==> config.mk <==
export PLATFORM = ihp-sg13g2
export DESIGN_NAME = data_detransposer
export DESIGN_NICKNAME = d
export VERILOG_FILES = /design/src/rtl/data_detransposer.sv
export SDC_FILE = /design/constraint.sdc
export NUM_CORES = 2
export LEC_CHECK = 0
export ABC_AREA = 1
export CAP_MARGIN = 10
export CELL_PAD_IN_SITES_DETAIL_PLACEMENT = 0
export CELL_PAD_IN_SITES_GLOBAL_PLACEMENT = 1
export CORE_MARGIN = 17
export CORE_UTILIZATION = 40
export DETAILED_ROUTE_END_ITERATION = 10
export DONT_BUFFER_PORTS = 1
export PLACE_DENSITY_LB_ADDON = 0.1
export SYNTH_ARGS = -nofsm -noshare
export SYNTH_HDL_FRONTEND = slang
export SYNTH_SLANG_ARGS = --single-unit
==> constraint.sdc <==
create_clock -name clk -period 3.5 [get_ports clk]
set_input_delay 0.525 -clock clk [delete_from_list [all_inputs] [get_ports clk]]
set_output_delay 0.525 -clock clk [all_outputs]
set_load 0.05 [all_outputs]
==> src/rtl/data_detransposer.sv <==
// Reads prec bit-planes from the MVU output RAM into a plane buffer, then
// streams the NUM_WORDS elements back out one at a time as XLEN-bit words,
// zero- or sign-extended, through a valid/ready handshake.
module data_detransposer #(
  parameter int NUM_WORDS     = 64,
  parameter int XLEN          = 32,
  parameter int MVU_ADDR_LEN  = 15,
  parameter int MVU_DATA_LEN  = 64,
  parameter int MAX_DATA_PREC = 16
) (
  input  logic                          clk,
  input  logic                          rst,
  input  logic [4:0]                    prec,
  input  logic [MVU_ADDR_LEN-1:0]       baddr,
  input  logic                          is_signed,
  input  logic                          start,
  output logic                          busy,
  output logic                          done,
  output logic                          mvu_rd_en,
  output logic [MVU_ADDR_LEN-1:0]       mvu_rd_addr,
  input  logic [MVU_DATA_LEN-1:0]       mvu_rd_word,
  output logic                          ovalid,
  input  logic                          oready,
  output logic [XLEN-1:0]               oword,
  output logic [$clog2(NUM_WORDS)-1:0]  oidx
);

  localparam int IDX_W = $clog2(NUM_WORDS);
  localparam int ROW_W = $clog2(MAX_DATA_PREC);

  typedef enum logic [1:0] {IDLE, READ, WAIT, EMIT} state_t;

  state_t                    state;
  state_t                    state_nxt;
  logic [4:0]                prec_q;
  logic [MVU_ADDR_LEN-1:0]   baddr_q;
  logic                      signed_q;
  logic [4:0]                rd_cnt;
  logic                      cap_en;
  logic [ROW_W-1:0]          cap_row;
  logic [MVU_DATA_LEN-1:0]   planes [MAX_DATA_PREC];
  logic [IDX_W-1:0]          oidx_q;
  logic                      done_q;
  logic                      start_ok;
  logic                      last_rd;
  logic                      hs;
  logic                      last_elem;

  assign start_ok    = start && (prec != 5'd0) && (int'(prec) <= MAX_DATA_PREC);
  assign last_rd     = (rd_cnt == prec_q - 5'd1);
  assign hs          = (state == EMIT) && oready;
  assign last_elem   = (oidx_q == IDX_W'(NUM_WORDS - 1));

  assign busy        = (state != IDLE);
  assign done        = done_q;
  assign mvu_rd_en   = (state == READ);
  assign mvu_rd_addr = baddr_q + MVU_ADDR_LEN'(rd_cnt);
  assign ovalid      = (state == EMIT);
  assign oidx        = oidx_q;

  // State register
  always_ff @(posedge clk) begin
    if (rst) state <= IDLE;
    else     state <= state_nxt;
  end

  // Next-state logic: read planes, one cycle for the last plane to land, then emit
  always_comb begin
    state_nxt = state;
    case (state)
      IDLE: if (start_ok) state_nxt = READ;
      READ: if (last_rd) state_nxt = WAIT;
      WAIT: state_nxt = EMIT;
      EMIT: if (hs && last_elem) state_nxt = IDLE;
      default: state_nxt = IDLE;
    endcase
  end

  // Latch transfer parameters only when a legal start is accepted from IDLE
  always_ff @(posedge clk) begin
    if (rst) begin
      prec_q   <= 5'd0;
      baddr_q  <= '0;
      signed_q <= 1'b0;
    end else if (state == IDLE && start_ok) begin
      prec_q   <= prec;
      baddr_q  <= baddr;
      signed_q <= is_signed;
    end
  end

  // Plane read counter, doubles as the address offset during READ
  always_ff @(posedge clk) begin
    if (rst)                          rd_cnt <= 5'd0;
    else if (state == IDLE && start_ok) rd_cnt <= 5'd0;
    else if (state == READ && !last_rd) rd_cnt <= rd_cnt + 5'd1;
  end

  // Delay the read strobe and row number to line up with the RAM's one-cycle latency
  always_ff @(posedge clk) begin
    if (rst) begin
      cap_en  <= 1'b0;
      cap_row <= '0;
    end else begin
      cap_en  <= mvu_rd_en;
      cap_row <= rd_cnt[ROW_W-1:0];
    end
  end

  // Plane buffer: contents are fully rewritten by each transfer so no reset
  always_ff @(posedge clk) begin
    if (cap_en) planes[cap_row] <= mvu_rd_word;
  end

  // Element index advances on each accepted output and wraps for the next transfer
  always_ff @(posedge clk) begin
    if (rst) oidx_q <= '0;
    else if (hs) begin
      if (last_elem) oidx_q <= '0;
      else           oidx_q <= oidx_q + IDX_W'(1);
    end
  end

  // Done pulses in the cycle after the final handshake
  always_ff @(posedge clk) begin
    if (rst) done_q <= 1'b0;
    else     done_q <= hs && last_elem;
  end

  // Assemble the element: row 0 is the MSB, rows at or above prec are ignored
  always_comb begin
    logic             ext;
    logic [ROW_W-1:0] row;
    oword = '0;
    row   = '0;
    ext   = signed_q & planes[0][oidx_q];
    for (int b = 0; b < XLEN; b++) begin
      if (b < int'(prec_q)) begin
        row      = ROW_W'(int'(prec_q) - 1 - b);
        oword[b] = planes[row][oidx_q];
      end else begin
        oword[b] = ext;
      end
    end
  end

endmodule
==> flow_summary.yaml <==
cts:
  cts_buffers: 183
  clk_path_buf_depth: 4
  cts_sinks: 1064
  cts_tree: "done"
  insertion_delay_ns: 0.47
  cts_root_buf: "buf_16"
  h-tree-depth: 5
  cts.clk_slew.worst_paths_ns: 0.03
layout:
  mostFrequentLayoutCells: "nand3_1, nand2_1, buf_1"
  final_nets: 19300
  mostFrequentLayoutCell: "nand3_1"
  synthToLayoutAreaGrowth_pct: 17.3
  drive_above_1_share_pct: 8.55
  finalNonFillerCells: 19200
  num-fill-cells: 29800
yosys:
  yosys.area.top_type: "nand3_1"
  synth_top_area_share_pct: 30.3
  yosys-top-cells-area: "nand3_1, dfrbpq_1, nand2_1"
  syn_inst: 16500
  ys_types: 34
  ys_ff_latch: 1064
  avgSynthCellArea_um2: 11.3
  yosys_warnings: 1
  yosysSeqAreaShare_pct: 27.9
  synth_area_um2: 187000
  ys.flop_type: "dfrbpq_1"
grt:
  grt_util_metal4_pct: 1.20
  first_global_vias: 120000
  grt_max_degree: 17
  gr-max-usage-layer: "Metal2"
  gr-usage-metal2_pct: 36.9
  antenna_found_initial: 45
  overflow: 0
  grt_usage_pct: 16.7
  use_metal3_pct: 29.3
  grt_pass1_wl_um: 964000
placement:
  pre_cts_slack_ns: -0.499
  port_buffers: 0
  hpwl_um: 583000
  place_inst: 18600
  gp_congestion: 0.571
pwr:
  pwr-share-seq_pct: 37.4
  power.switching_mw: 15.3
  p_leak_nw: 16400
  p_int_mw: 30.2
  switching_share_pct: 33.5
  pwr-share-comb_pct: 35.8
  power_frac_clock_pct: 26.8
  ir_drop_v: 0.0150
  powerDensity_nw_per_um2: 208
worst_setup_path:
  r2r_cells: 36
  critPathMaxFanout: 8
  required_ns: 2.97
  ff2ff_setup_slack_ns: 0.28
  worstPathArrival_ns: 3.49
  r2r-end: "rd_cnt[4]"
  startpoint: "prec_q[0]"
  timing.rr.start: "prec_q[0]"
  startpoint_type: "register"
  crit_end: "oword[6]"
  cp-end-kind: "primary output"
  criticalPathCategory: "register to primary output"
sta:
  drv_fanout: 4
  hold_ws_ns: 0.148
  clock_skew_ns: 0.0298
  rsz0062_at_grt: "yes"
  fmax_mhz: 249
  finalMaxSlewViolations: 0
  maxSlewHeadroom_pct: 47.9
  setup_viol: 31
  min_period_ns: 4.01
  tightestPinTransition_ns: 1.31
  hold_viol_final: 0
  layout_setup_ws_ns: -0.514
  fin_crit_sh_pct: 115
detailed_routing:
  vias_per_cell: 6.60
  dr_total_vias: 127000
  drt_wl_total_um: 697000
  drc: 0
  dr.pass1.iters: 7
  drtIter0Drc: 10200
  drtAntennaViolNets: 0
  wl_per_cell_um: 36.3
die:
  fp.dieH_um: 717
  dieArea_um2: 514000
  num_tap_cells: 0
  core-area_um2: 464000
  dieWidth_um: 717
  ioPinCount: 146
  start_util_pct: 40.2
  num_rows: 180
outcome:
  status: "finished, violations left"
  violations: "fanout limit, setup timing"
job:
  maxCapViolations: 0
hold_path:
  hold_class: "input pin to register"
[logic make-up (layout without fill, tap and decap cells)]
logic type	after synthesis	after routing	synth area share (%)
other	1	1092	0.00389
flip-flops	1064	1064	27.9
buffers and inverters	1981	3640	11.3
AO/OA/AOI/OAI	1570	1570	7.66
AND/OR/NAND/NOR	11800	11800	52.9
XOR/XNOR	25	25	0.195
[sequential cells by signal, indices dropped and copies added, names as in the netlist]
signal    count
cap_en        1
oidx          6
state         2
cap_row       4
prec_q        5
done          1
baddr_q      15
signed_q      1
planes     1024
rd_cnt        5
[metal layers]
| layer | wire [µm] | vias to the layer above |
|---|---|---|
| Metal5 | 3370 | - |
| Metal4 | 52900 | 249 |
| Metal3 | 329000 | 5569 |
| Metal2 | 311000 | 59900 |
| Metal1 | - | 61200 |
[stage by stage]
step / setup TNS [ns] / util (%) / power [mW] / instance area [µm²]
floorplan: 0 / - / 27.0 / 194000
global placement: -6.01 / 42.9 / 31.4 / 199000
detailed placement: -5.91 / 42.9 / 31.4 / 199000
CTS: -13.47 / 46.4 / 44.6 / 215000
global route: -20.66 / 47.1 / 47.4 / 219000
finish: -9.51 / 47.1 / 45.5 / 219000
[power groups by stage]
stage,logic (mW),clock network (mW),registers (mW)
6_report,16.3,12.2,17.0
5_1_grt,17.6,12.7,17.1
4_1_cts,15.4,12.2,17.0
3_5_place_dp,14.3,0,17.1
3_3_place_gp,14.3,0,17.1
2_1_floorplan,10.4,0,16.6
[cell type report]
type                    instances  area, µm²  area share [%]
multi-input cells           13400     114000            52.3
flip-flops and latches       1064      52100            23.8
repair buffers               3029      33300            15.2
clock buffers                 190       8600            3.93
tie cells                    1064       7720            3.53
inverters                     418       2410            1.10
diodes                         28        152          0.0696
clock inverters                 3       20.0         0.00912
[how the worst min path moves through the flow]
stage	slack [ns]	from	endpoint	depth (start not counted)
after floorplan	0.27	signed_q	signed_q	2
after global placement	0.28	planes[0][1]	planes[0][1]	2
after detailed placement	0.28	planes[2][1]	planes[2][1]	2
after CTS	0.01	mvu_rd_word[45]	planes[9][45]	2
after global routing	0.001	mvu_rd_word[45]	planes[9][45]	2
final	0.15	rst	oidx[2]	1
[timing repair]
action                     CTS  global route
hold buffers                 0             5
pin swaps                  275           322
hold endpoints to repair     0             6
resized for setup          756           462
setup endpoints to repair   32            39
setup buffers              380           117
[worst max-delay path, cell delays in order, from the launching register on]
cell and delay (ns):
dfrbpq_2 0.27, buf_8 0.12, buf_16 0.07, nand3_1 0.11, buf_2 0.11, buf_2 0.08, nand2_2 0.05, buf_16 0.09
buf_1 0.13, buf_4 0.16, buf_8 0.11, buf_1 0.14, nand3_1 0.16, nand3_1 0.07, nand3_1 0.10, nand2_1 0.05
nor2b_1 0.04, nand2_1 0.11, nand3_1 0.11, nand3_1 0.05, nand3_1 0.38, buf_4 0.19, nand2_2 0.10, nand2_2 0.08
nand2_2 0.05, buf_8 0.09
[synth_stat cells (2+ instances only)]
library cell and n:
a21oi_1 341, nor2b_1 134, buf_1 540, a22oi_1 6, nand3b_1 13, nand3_1 6222, a21o_1 5, nor2_1 340
inv_1 408, nor3_1 19, or2_1 7, buf_4 393, buf_16 2, inv_2 7, inv_4 3, nand2b_1 479
nor2_2 6, nand2_2 19, a21oi_2 2, dfrbpq_1 1064, o21ai_1 1214, buf_2 395, and2_1 46, buf_8 233
a221oi_1 2, nand2_1 4544, xnor2_1 16, and3_1 6, xor2_1 9
No activity file was read; power rests on OpenSTA's default activity.
